[src/rtl/sdsp_rmw_sequencer.sv]
// Read-modify-write sweep that applies SDSP weight updates to N_WORDS consecutive synapse words.
// Each word is read, updated lane by lane, and written back only when some lane changed.
module sdsp_rmw_sequencer #(
  parameter int unsigned WIDTH        = 3,
  parameter int unsigned SYN_PER_WORD = 8,
  parameter int unsigned AW           = 13,
  parameter int unsigned N_WORDS      = 32,
  localparam int unsigned DW          = SYN_PER_WORD * (WIDTH + 1),
  localparam int unsigned CW          = $clog2(N_WORDS + 1)
) (
  input  logic                    i_clk,
  input  logic                    i_rst,
  input  logic                    i_upd_req,
  input  logic [AW-1:0]           i_upd_base,
  input  logic                    i_upd_v_up,
  input  logic                    i_upd_v_down,
  input  logic                    i_upd_bist,
  output logic                    o_upd_busy,
  output logic                    o_upd_done,
  output logic [CW-1:0]           o_upd_wcount,
  output logic                    o_sram_cs,
  output logic                    o_sram_we,
  output logic [AW-1:0]           o_sram_addr,
  output logic [DW-1:0]           o_sram_wdata,
  input  logic                    i_sram_gnt,
  input  logic [DW-1:0]           i_sram_rdata,
  input  logic [SYN_PER_WORD-1:0] i_pre_act
);

  typedef enum logic [2:0] {StIdle, StRd, StCap, StWr, StFin} state_t;

  localparam int unsigned LW = WIDTH + 1;

  state_t        r_state;
  logic [AW-1:0] r_idx;
  logic [AW-1:0] r_addr;
  logic [DW-1:0] r_wdata;
  logic [CW-1:0] r_wcount;
  logic          r_v_up;
  logic          r_v_down;
  logic          r_bist;

  logic [DW-1:0] w_new_word;
  logic          w_last;

  assign w_last = (r_idx == AW'(N_WORDS - 1));

  // Weight is the low WIDTH bits of a lane; bit WIDTH passes through untouched.
  // In BIST mode each weight drifts toward the rail selected by its own MSB.
  for (genvar gi = 0; gi < SYN_PER_WORD; gi++) begin : g_lane
    logic [WIDTH-1:0] w_wt;
    logic [WIDTH-1:0] w_wt_nxt;
    logic             w_up;
    logic             w_dn;

    assign w_wt = i_sram_rdata[gi*LW +: WIDTH];
    assign w_up = i_pre_act[gi] & (r_bist ? w_wt[WIDTH-1] : r_v_up);
    assign w_dn = i_pre_act[gi] & (r_bist ? ~w_wt[WIDTH-1] : (r_v_down & ~r_v_up));

    assign w_wt_nxt = (w_up && (w_wt != '1)) ? w_wt + 1'b1 :
                      (w_dn && (w_wt != '0)) ? w_wt - 1'b1 : w_wt;

    assign w_new_word[gi*LW +: LW] = {i_sram_rdata[gi*LW + WIDTH], w_wt_nxt};
  end

  always_ff @(posedge i_clk or posedge i_rst) begin
    if (i_rst) begin
      r_state  <= StIdle;
      r_idx    <= '0;
      r_addr   <= '0;
      r_wdata  <= '0;
      r_wcount <= '0;
      r_v_up   <= 1'b0;
      r_v_down <= 1'b0;
      r_bist   <= 1'b0;
    end else begin
      unique case (r_state)
        StIdle: begin
          if (i_upd_req) begin
            r_addr   <= i_upd_base;
            r_idx    <= '0;
            r_wcount <= '0;
            r_v_up   <= i_upd_v_up;
            r_v_down <= i_upd_v_down;
            r_bist   <= i_upd_bist;
            r_state  <= StRd;
          end
        end
        StRd: begin
          if (i_sram_gnt) r_state <= StCap;
        end
        StCap: begin
          r_wdata <= w_new_word;
          if (w_new_word != i_sram_rdata) begin
            r_state <= StWr;
          end else if (w_last) begin
            r_state <= StFin;
          end else begin
            r_idx   <= r_idx + 1'b1;
            r_addr  <= r_addr + 1'b1;
            r_state <= StRd;
          end
        end
        StWr: begin
          if (i_sram_gnt) begin
            r_wcount <= r_wcount + 1'b1;
            if (w_last) begin
              r_state <= StFin;
            end else begin
              r_idx   <= r_idx + 1'b1;
              r_addr  <= r_addr + 1'b1;
              r_state <= StRd;
            end
          end
        end
        StFin:   r_state <= StIdle;
        default: r_state <= StIdle;
      endcase
    end
  end

  assign o_sram_cs    = (r_state == StRd) || (r_state == StWr);
  assign o_sram_we    = (r_state == StWr);
  assign o_sram_addr  = r_addr;
  assign o_sram_wdata = r_wdata;
  assign o_upd_busy   = (r_state != StIdle);
  assign o_upd_done   = (r_state == StFin);
  assign o_upd_wcount = r_wcount;

endmodule

[config.mk]
export PLATFORM = ihp-sg13g2
export DESIGN_NAME = sdsp_rmw_sequencer
export DESIGN_NICKNAME = d
export VERILOG_FILES = /design/src/rtl/sdsp_rmw_sequencer.sv
export SDC_FILE = /design/constraint.sdc
export NUM_CORES = 1
export LEC_CHECK = 0
export BUFFER_PORTS_ARGS = -buffer_cell sg13g2_buf_2
export CORE_MARGIN = 20
export CORE_UTILIZATION = 40
export DETAILED_ROUTE_END_ITERATION = 6
export PLACE_DENSITY = 0.6
export SLEW_MARGIN = 20
export SYNTH_ARGS = -nofsm -noshare
export SYNTH_HDL_FRONTEND = slang
export SYNTH_SLANG_ARGS = --single-unit
[constraint.sdc]
create_clock -name i_clk -period 4.6 [get_ports i_clk]
set_clock_uncertainty 0.2 [all_clocks]
set_input_delay 0.23 -clock i_clk [delete_from_list [all_inputs] [get_ports i_clk]]
set_output_delay 0.23 -clock i_clk [all_outputs]
set_load 0.02 [all_outputs]
After elaboration in Yosys (flattened, before gate mapping)
Cells that the tools add are included.
{ "word_totals": {"regBits": 70, "input_bits": 60, "out_inout_bits": 55, "wordCells": 155} }
{ "op_classes": {"addsub": 19, "eq_ne": 18, "n_mux": 51, "bitwise_logic": 26, "reduce_logical": 33} }
{ "op_table": {"columns": ["op", "count"], "rows": [
  ["two-way mux 13 bit", 8],
  ["one-hot mux 13 bit (3 select lines)", 2],
  ["two-way mux 3 bit", 21],
  ["nonzero test 3 bit", 10],
  ["adder 13 x 1 -> 13 bit, second input constant", 2],
  ["adder 3 x 1 -> 3 bit, second input constant", 8],
  ["inequality test 24 bit", 1],
  ["inequality test 3 bit, second input constant", 8],
  ["subtractor 3 x 1 -> 3 bit, second input constant", 8],
  ["bitwise AND 1 bit", 17],
  ["logical AND 1 bit", 16],
  ["two-way mux 1 bit", 16],
  ["equality test 13 x 5 -> 1 bit, second input constant", 1],
  ["two-way mux 6 bit", 2],
  ["one-hot mux 3 bit (4 select lines)", 1],
  ["one-hot mux 6 bit (2 select lines)", 1],
  ["NOT 1 bit", 9],
  ["adder 6 x 1 -> 6 bit, second input constant", 1],
  ["equality test 3 x 2 -> 1 bit, second input constant", 2],
  ["inequality test 2 bit, second input constant", 3],
  ["AND reduction 3 bit", 2],
  ["AND reduction 4 bit", 1],
  ["equality test 3 x 1 -> 1 bit, second input constant", 1],
  ["equality test 3 bit, second input constant", 1],
  ["other kinds (5)", 5]
]} }

Logic depth before layout (Yosys ltp)
Gate-level depths: netlist (run 1).
{ "logic_depth": {"ltp_word": 10, "mapped_depth": 14, "mapped_depth_nobuf": 8} }

Least setup slack after synthesis (run 1)
OpenSTA, ideal clock, no wires.
{ "synth_path": {"kind": "register -> register", "from": "register r_idx[0]", "to": "register r_addr[6] (netlist: o_sram_addr[6])", "setup_ps": 119, "arrival_ps": 1477, "slack_ps": 2804, "stages_incl_launch_ff": 14, "path_buffers": 5, "cell_sequence": "dfrbpq_1 buf_8 and3_2 and3_1 buf_2 nand3_1 buf_4 a21o_1 buf_4 and4_1 a22oi_1 buf_4 mux2_1 a21o_1"} }
{ "synth_between": {"elab_chain_cells": 4} }
{ "synth_rtl": {"columns": ["element", "line", "text"], "rows": [
  ["start, declared", "35", "logic [AW-1:0] r_idx;"],
  ["start signal, assigned", "99", "r_idx <= r_idx + 1'b1;"],
  ["start signal, assigned", "110", "r_idx <= r_idx + 1'b1;"],
  ["equality test 13 x 5 -> 1 bit (*)", "46", "assign w_last = (r_idx == AW'(N_WORDS - 1));"],
  ["two-way mux 13 bit (*)", null, null],
  ["two-way mux 13 bit (on tied branches)", null, null],
  ["one-hot mux 13 bit (3 select lines) (*)", null, null],
  ["end signal, assigned", "80", "r_addr <= i_upd_base;"],
  ["end signal, assigned", "100", "r_addr <= r_addr + 1'b1;"],
  ["end signal, assigned", "111", "r_addr <= r_addr + 1'b1;"],
  ["end, declared", "36", "logic [AW-1:0] r_addr;"]
]} }
Every way passes the cells marked *; elsewhere a longest branch is shown, timed or not. The select of a mux whose other input is x is not followed.
A chain may end at the register's enable or synchronous reset.

Worst setup path in the final report (run 1)
{ "layout_path": {"from": "register r_bist", "to": "register r_addr[6] (netlist: o_sram_addr[6])"} }
{ "layout_between": {"elab_chain_cells": 8} }
{ "layout_rtl": {"columns": ["element", "line", "text"], "rows": [
  ["start, declared", "41", "logic r_bist;"],
  ["start signal, assigned", "85", "r_bist <= i_upd_bist;"],
  ["two-way mux 1 bit", "58", "assign w_dn = i_pre_act[gi] & (r_bist ? ~w_wt[WIDTH-1] : (r_v_down & ~r_v_up));"],
  ["bitwise AND 1 bit", "58", null],
  ["logical AND 1 bit", "61", "(w_dn && (w_wt != '0)) ? w_wt - 1'b1 : w_wt;"],
  ["two-way mux 3 bit", "61", null],
  ["two-way mux 3 bit", "60", "assign w_wt_nxt = (w_up && (w_wt != '1)) ? w_wt + 1'b1 :"],
  ["inequality test 24 bit (*)", "94", "if (w_new_word != i_sram_rdata) begin"],
  ["inequality test 2 bit (no source line) (*)", null, null],
  ["AND reduction 4 bit (no source line) (*)", null, null]
]} }
Every way passes the cells marked *; elsewhere a longest branch is shown, timed or not.

==> out/qor_table.md, run 1 <==
| Group | Quantity | Value |
|---|---|---|
| status | Status | complete, but fails checks |
| status | Violated checks | fanout limit |
| clock network | H-Tree Depth | 4 |
| detailed routing | WL final | 20.5 mm |
| floorplan | Core footprint | 21200 sq um |
| layout | Inserted Diodes | 0 |
| floorplan | Area of the die | 35300 sq um |
| timing | Least setup slack across all paths after layout | 2010 ps |
| global route | Maximum number of pins on one net before global-route repair | 17 |
| floorplan | Count of pins on the block boundary | 115 |
| clock network | Number of gates given a new drive strength after cts | 0 |
| critical path | Startpoint type of the worst setup path | flip-flop |
| floorplan | Die Span Y | 188 um |
| placement | Half-perimeter wire length after detailed placement | 16.1 mm |
| timing | Setup repair after global routing missed its margin | no |
| synthesis | Synthesized instance count | 624 |
| synthesis | Syn avg cell area | 14.0 sq um |
| synthesis | YS warnings | 1 |
| critical path | Largest fanout of any net on the critical path | 8 |
| critical path | Required time at the endpoint of the critical path | 4580 ps |
| placement | Placed insts | 728 |
| floorplan | Width of the chip | 188 um |
| detailed routing | TritonRoute pass-1 iters | 4 |
| critical path | Start point of the critical path | r_bist |
| synthesis | Area share of the largest cell type after synthesis | 39.2% |
| timing | Shortest clock period the worst path allows after layout | 2590 ps |
| floorplan | Initial core utilization | 41.3% |
| worst hold path | Startpoint of the most critical hold path | i_upd_req |
| floorplan | Number of rows created at floorplan | 38 |
| synthesis | Mapped cell area | 8740 sq um |
| global route | Via count of the first global-routing pass | 4948 |
| synthesis | Nets in the synthesized netlist | 684 |
| placement | Global placement routability congestion | 0.565 |
| clock network | Root buffer cell | sg13g2_buf_8 |
| synthesis | Number of distinct standard cells referenced by the synthesized netlist | 32 |
| synthesis | Most frequent cell after synthesis | sg13g2_o21ai_1 |
| detailed routing | DRC errors left | 0 |
| timing | Final Slew Violations | 0 |
| detailed routing | First DRT Iteration DRCs | 277 |
| critical path | CP dominant cell by count | sg13g2_buf_1 |
| layout | Final layout net count | 829 |
| global route | Global-route usage over all layers | 7.67% |
| placement | Placement-stage worst setup slack | 2020 ps |
| critical path | FF-to-FF Start | r_bist |
| critical path | Arrival time reported for the critical path endpoint | 2570 ps |
| critical path | Endpoint kind of the worst setup timing path | flip-flop |
| timing | Finish-stage setup viols | 0 |
| timing | Total count of hold-check failures in the final report | 0 |
| synthesis | Top area cells in the synthesized netlist | sg13g2_dfrbpq_1 39%, sg13g2_o21ai_1 8.0%, sg13g2_a21oi_1 6.0% |
| timing | Share of the clock period used by the worst path after layout | 56.3% |
| detailed routing | Total via count after detailed routing | 4886 |
| synthesis | Xor/xnor cell area share of the yosys netlist | 1.49% |
| pwr | Ratio of total power to cell area | 291 nW/um^2 |
| global route | Overflow left after global routing | 0 |
| synthesis | Top FF cell, synth | sg13g2_dfrbpq_1 |
| timing | Rel. slew slack | 87.2% |
| synthesis | Library cell with the largest summed area after synthesis | sg13g2_dfrbpq_1 |
| pwr | Overall Power | 3.11 mW |
| timing | Post-Route Hold Slack | 19.8 ps |
| synthesis | Multiplexer fraction of the synthesized cell area | 3.32% |
| synthesis | Simple-gate portion of the synthesized area | 27.4% |
| synthesis | Number of register bits inferred by synthesis | 70 |
| synthesis | Portion of the post-synthesis area used by sequential elements | 39.2% |
| clock network | Bufs on Longest Clock Path | 2 |
| pwr | Worst voltage drop across the vdd grid | 0.00593 V |
| floorplan | Tap Count | 0 |
| pwr | Static Leak | 719 nW |
| clock network | Clock net sink count | 70 |
| critical path | Slowest library cell on the worst path | sg13g2_nor4_1 |
| layout | Count of placed standard cells in the final layout, fillers left out | 777 |
| timing | Measured slew at the worst slew-check pin | 320 ps |
| clock network | Clock tree from TritonCTS | done |
| critical path | Cell breakdown of the critical path | buf_1 -> buf_1 -> inv_1 -> nand2_1 -> a21oi_1 -> nor4_1 -> and4_1 -> a22oi_1 -> buf_1 -> buf_1 -> buf_1 -> mux2_1 -> a21o_1 |
| clock network | Clock network latency to the later pin of the worst-skew pair | 300 ps |
| global route | Global-route wire length before repair | 31.7 mm |
| flow run | Number of maximum-capacitance violations | 0 |
| timing | Fmax achieved | 0.386 GHz |
| timing | Fin Setup TNS | 0 ps |
| synthesis | Most frequent cells after synthesis | 77 x sg13g2_o21ai_1, 70 x sg13g2_dfrbpq_1, 58 x sg13g2_a21oi_1, 58 x sg13g2_nand2_1, 51 x sg13g2_nor2_1 |
| detailed routing | Post-DR wirelength/cell | 26.4 um |
| placement | I/O Buffers | 114 |
| synthesis | Post-synthesis compound-gate area fraction | 19.8% |
| timing | Pins over their fanout limit | 1 |
| clock network | Post-CTS clock slew at the launch and capture registers of the worst setup and hold paths | 30 ps |
| layout | Area added between synthesis and finish | 22.2% |
| clock network | Num CTS Buffers | 17 |
| detailed routing | Post-route antenna net violation count | 0 |
| critical path | Peak per-stage delay on the critical path | 260 ps |
| detailed routing | Post-detailed-route via-to-cell ratio | 6.29 |
| layout | Layout cell share with drive strength beyond 1 | 17.5% |
| worst hold path | Hold Path Class | primary input to flip-flop |
| synthesis | Largest family of logic cells by synthesized area | simple AND/OR/NAND/NOR gates |
| critical path | Start-to-end type of the worst setup path | flip-flop to flip-flop |
| global route | Initial antenna violation count | 0 |
==> through the flow <==
step | instance area (sq um) | util [%]
final | 10700 | 50.5
after global routing | 10700 | 50.5
after CTS | 10700 | 50.4
after detailed placement | 9520 | 45.0
after global placement | 9520 | 45.0
after floorplan | 8740 | -
==> power breakdown <==
| group | total (mW) | internal (mW) | switching [mW] |
|---|---|---|---|
| registers | 1.27 | 1.15 | 0.117 |
| logic | 1.10 | 0.441 | 0.656 |
| clock network | 0.747 | 0.526 | 0.220 |
| total | 3.11 | 2.12 | 0.993 |
==> state kept, by name, summed over array words and instances (netlist names) <==
register / cells
r_v_up: 1
r_state: 3
o_upd_wcount: 6
r_v_down: 1
o_sram_wdata: 32
r_idx: 13
o_sram_addr: 13
r_bist: 1
==> placed cells by master, fill, tap and decap left out, types with 17 or more instances in the layout <==
master                synthesis  final
sg13g2_nand3_1               29     29
sg13g2_nand2b_1              20     20
sg13g2_buf_1                 38     51
sg13g2_a22oi_1               20     20
sg13g2_buf_2                  9    114
sg13g2_nor3_1                17     17
sg13g2_nand2_1               58     58
sg13g2_o21ai_1               77     77
sg13g2_a21oi_1               58     58
sg13g2_nor2_1                51     51
sg13g2_dlygate4sd3_1          0     22
sg13g2_inv_1                 26     36
sg13g2_dfrbpq_1              70     70
==> path summary, 6_finish.rpt <==
path / end / slack (ps) / cells after the start
worst max-delay path: o_sram_addr[6] / 2010 / 13
worst min-delay path: r_state[0] / 20 / 3
worst max register to register: o_sram_addr[6] / 2010 / 13
worst min register to register: o_sram_wdata[13] / 80 / 2
max in group asynchronous: o_upd_wcount[4] / 3160 / 6
min in group asynchronous: r_idx[4] / 60 / 2
==> logic make-up after synthesis <==
| logic type | Yosys count |
|---|---|
| AOI/OAI and AO/OA | 177 |
| and+or+nand+nor | 265 |
| buffers and inverters | 87 |
| DFF | 70 |
| xor gates and xnor gates | 9 |
| muxes | 16 |
==> critical path: cells and delay by family (launching register included) <==
kind / cells / cell delay [ps]
buffers and inverters: 6 / 950
and+or+nand+nor: 3 / 660
AOI/OAI and AO/OA: 3 / 330
DFF: 1 / 210
muxes: 1 / 150
==> what timing repair did <==
action	4_1_cts	5_1_grt
endpoints found under the hold margin	22	1
setup buffers	0	0
hold buffers	21	1
==> cell type report <==
type | count | area (sq um)
Clock buffer | 17 | 749
Clock inverter | 10 | 54.4
Fill cell | 1259 | 10500
Inverter | 26 | 142
Multi-Input combinational cell | 467 | 4550
Sequential cell | 70 | 3430
Timing Repair Buffer | 187 | 1760
==> per-layer routing <==
layer	global-route usage, %	wire, um	vias to the layer above
Metal2	18.1	10200	2282
Metal4	0	394	0
Metal5	0	0	-
Metal1	-	-	2522
Metal3	13.1	9950	82
Note: power is estimated with default switching activity, not from simulation.
==> run 2: changes to the inputs <==
Clock period 4.6 ns to 2.5 ns, I/O delays scaled along.
==> run 2 against run 1 <==
Against the previous run:
- the run still ends with fanout limit unresolved
- highest routed layer unchanged
- setup slack got worse by 1800 ps
- first-iteration DRC count increased by 38%
- non-clock buffer count is 49 higher
- clock-buffer cell count did not move
- combinational power grew 94%
- critical path type unchanged
- global-route usage increased by 0.34 points
- core utilization is 3.4 points higher
- clock power up 85%
- worst hold slack better by 11 ps
- die area stayed put
- via count increased by 2.8%
- routed wire length is 2.0% higher
==> out/qor_table.md, run 2 (synthesis results as in run 1) <==
| Group | Quantity | Value | Delta |
|---|---|---|---|
| layout | Top library cells by usage in the layout, fill and taps aside | 118 x sg13g2_buf_2, 77 x sg13g2_o21ai_1, 70 x sg13g2_dfrbpq_1 |  |
| detailed routing | Post-detailed-route via-to-cell ratio | 6.08 | -3.3% |
| critical path | Start-to-end type of the worst setup path | flip-flop to flip-flop |  |
| clock network | Clock tree from TritonCTS | done |  |
| pwr | Static Leak | 687 nW | -4.4% |
| placement | I/O Buffers | 114 | unchanged |
| timing | Final Slew Violations | 0 | unchanged |
| detailed routing | First DRT Iteration DRCs | 381 | +38% |
| layout | Layout cell share with drive strength beyond 1 | 17.2% | -0.31 points |
| clock network | Root buffer cell | sg13g2_buf_8 |  |
| detailed routing | DRC errors left | 0 | unchanged |
| placement | Placed Instance Area | 9570 sq um | +0.51% |
| floorplan | Die Span Y | 188 um | unchanged |
| timing | Least setup slack across all paths after layout | 191 ps | -1820 ps |
| floorplan | Initial core utilization | 41.3% | unchanged |
| detailed routing | Post-DR wirelength/cell | 25.3 um | -4.0% |
| critical path | Arrival time reported for the critical path endpoint | 2280 ps | -290 ps |
| clock network | Num CTS Buffers | 17 | unchanged |
| detailed routing | Metal2 wire length | 10.4 mm | +2.4% |
| floorplan | Width of the chip | 188 um | unchanged |
| global route | Via count of the first global-routing pass | 5150 | +4.1% |
| timing | Fmax achieved | 0.433 GHz | +12% |
| layout | Final Core Density | 53.9% | +3.4 points |
| floorplan | Number of rows created at floorplan | 38 | unchanged |
| timing | Total count of hold-check failures in the final report | 0 | unchanged |
| placement | Placement-stage worst setup slack | 223 ps | -1800 ps |
| global route | Initial antenna violation count | 0 | unchanged |
| timing | Post-Route Hold Slack | 30.8 ps | +11.0 ps |
| layout | Final Cell Area | 11400 sq um | +6.8% |
| timing | Rel. slew slack | 88.4% | +1.1 points |
| layout | Flip-flop count of the largest register after layout | 32 | unchanged |
| status | Status | complete, but fails checks |  |
| placement | Global placement routability congestion | 0.569 | +0.62% |
| layout | Final layout net count | 878 | +5.9% |
| clock network | Clock net sink count | 70 | unchanged |
| timing | Finish-stage setup viols | 0 | unchanged |
| timing | Measured slew at the worst slew-check pin | 291 ps | -28.3 ps |
| critical path | Largest fanout of any net on the critical path | 8 | unchanged |
| status | Violated checks | fanout limit |  |
| pwr | Overall Power | 5.85 mW | +88% |
| clock network | H-Tree Depth | 4 | unchanged |
| layout | Footprint of the multi-input gates | 4560 sq um | +0.24% |
| layout | Area added between synthesis and finish | 30.6% |  |
| layout | Area used by sequential logic in the layout | 3430 sq um | unchanged |
| worst hold path | Hold Path Class | primary input to flip-flop |  |
| timing | Shortest clock period the worst path allows after layout | 2310 ps | -283 ps |
| detailed routing | Total via count after detailed routing | 5022 | +2.8% |
| timing | Pins over their fanout limit | 1 | unchanged |
| detailed routing | TritonRoute pass-1 iters | 4 | unchanged |
| placement | Half-perimeter wire length after detailed placement | 16.1 mm | about the same |
| critical path | CP dominant cell by count | sg13g2_buf_2 |  |
| detailed routing | Metal4 wire len | 512 um | +30% |
| critical path | Required time at the endpoint of the critical path | 2470 ps | -2110 ps |
| critical path | Peak per-stage delay on the critical path | 270 ps | about the same |
| timing | Share of the clock period used by the worst path after layout | 92.4% | +36 points |
| clock network | Post-CTS clock slew at the launch and capture registers of the worst setup and hold paths | 30 ps | about the same |
| floorplan | Tap Count | 0 | unchanged |
| floorplan | Area of the die | 35300 sq um | unchanged |
| floorplan | Count of pins on the block boundary | 115 | unchanged |
| global route | Global-route wire length before repair | 33.2 mm | +4.7% |
| flow run | Number of maximum-capacitance violations | 0 | unchanged |
| critical path | Slowest library cell on the worst path | sg13g2_a221oi_1 |  |
| detailed routing | WL final | 20.9 mm | +2.0% |
| critical path | Endpoint kind of the worst setup timing path | flip-flop |  |
| global route | Overflow left after global routing | 0 | unchanged |
| layout | # fillers | 1224 | -2.8% |
| critical path | Cell breakdown of the critical path | buf_2 -> nor2b_2 -> nand3b_1 -> a221oi_1 -> nand2b_1 -> nor4_2 -> buf_2 -> buf_1 -> a22oi_1 -> buf_2 -> buf_1 -> or2_1 -> nand3_1 |  |
| pwr | Ratio of total power to cell area | 513 nW/um^2 | +76% |
| layout | Most common cell after layout, fill and taps aside | sg13g2_buf_2 |  |
| global route | Global-route usage over all layers | 8.01% | +0.34 points |
| global route | Maximum number of pins on one net before global-route repair | 17 | unchanged |
| critical path | Startpoint type of the worst setup path | flip-flop |  |
| layout | Count of placed standard cells in the final layout, fillers left out | 826 | +6.3% |
| clock network | Bufs on Longest Clock Path | 2 | unchanged |
| clock network | Clock network latency to the later pin of the worst-skew pair | 310 ps | about the same |
| detailed routing | Metal3 layer wire length in the routed design | 10.0 mm | +0.56% |
| timing | Fin Setup TNS | 0 ps | unchanged |
| layout | Inserted Diodes | 0 | unchanged |
| detailed routing | Post-route antenna net violation count | 0 | unchanged |
| floorplan | Core footprint | 21200 sq um | unchanged |
| placement | Placed insts | 734 | +0.82% |
| pwr | Worst voltage drop across the vdd grid | 0.00949 V | +60% |
-- run 2: cell types whose count changed in the layout (fill, tap and decap cells not counted), sizes merged --
cell	previous run	this run
buf	182	192
dlygate4sd3	22	61
-- run 2: metal layers --
metal,up-vias,share of wire [%],global-route usage [%]
Metal3,105,48,13.5
Metal5,-,0,0
Metal1,2617,-,-
Metal4,0,2.4,0.0754
Metal2,2300,50,19.0
-- run 2: repair_timing --
| item | 4_1_cts | 5_1_grt |
|---|---|---|
| resized for setup | 0 | 2 |
| hold endpoints to repair | 54 | 0 |
| setup endpoints to repair | 0 | 5 |
| hold buffers | 61 | 0 |
| setup buffers | 0 | 4 |
-- run 2: final timing paths --
path | from | to | slack, ps | cells past startpoint
worst max-delay path | r_v_up | o_sram_addr[2] | 190 | 13
worst min-delay path | i_pre_act[7] | o_sram_wdata[29] | 30 | 5
worst max register to register | r_v_up | o_sram_addr[2] | 190 | 13
worst min register to register | o_sram_wdata[24] | o_sram_wdata[24] | 80 | 2
max in group asynchronous | i_rst | o_upd_wcount[0] | 1100 | 6
min in group asynchronous | i_rst | o_sram_wdata[21] | 310 | 3
-- run 2: layout make-up --
class	instances	area share [%]
clock buffer	17	6.57
clock inverter	10	0.477
inverter	26	1.24
multi-input combinational	467	39.9
sequential	70	30.0
timing repair buffer	236	21.7
-- run 2: power by group --
part	switching, mW	total [mW]	internal (mW)
sequential	0.225	2.35	2.12
clock	0.412	1.38	0.969
combinational	1.22	2.13	0.906
total	1.86	5.85	4.00
-- run 2: critical path, delay by kind of cell (launching register included) --
family,cells,cell delay (ps)
AOI/OAI and AO/OA,2,490
and+or+nand+nor,6,630
buffers and inverters,5,650
DFF,1,240
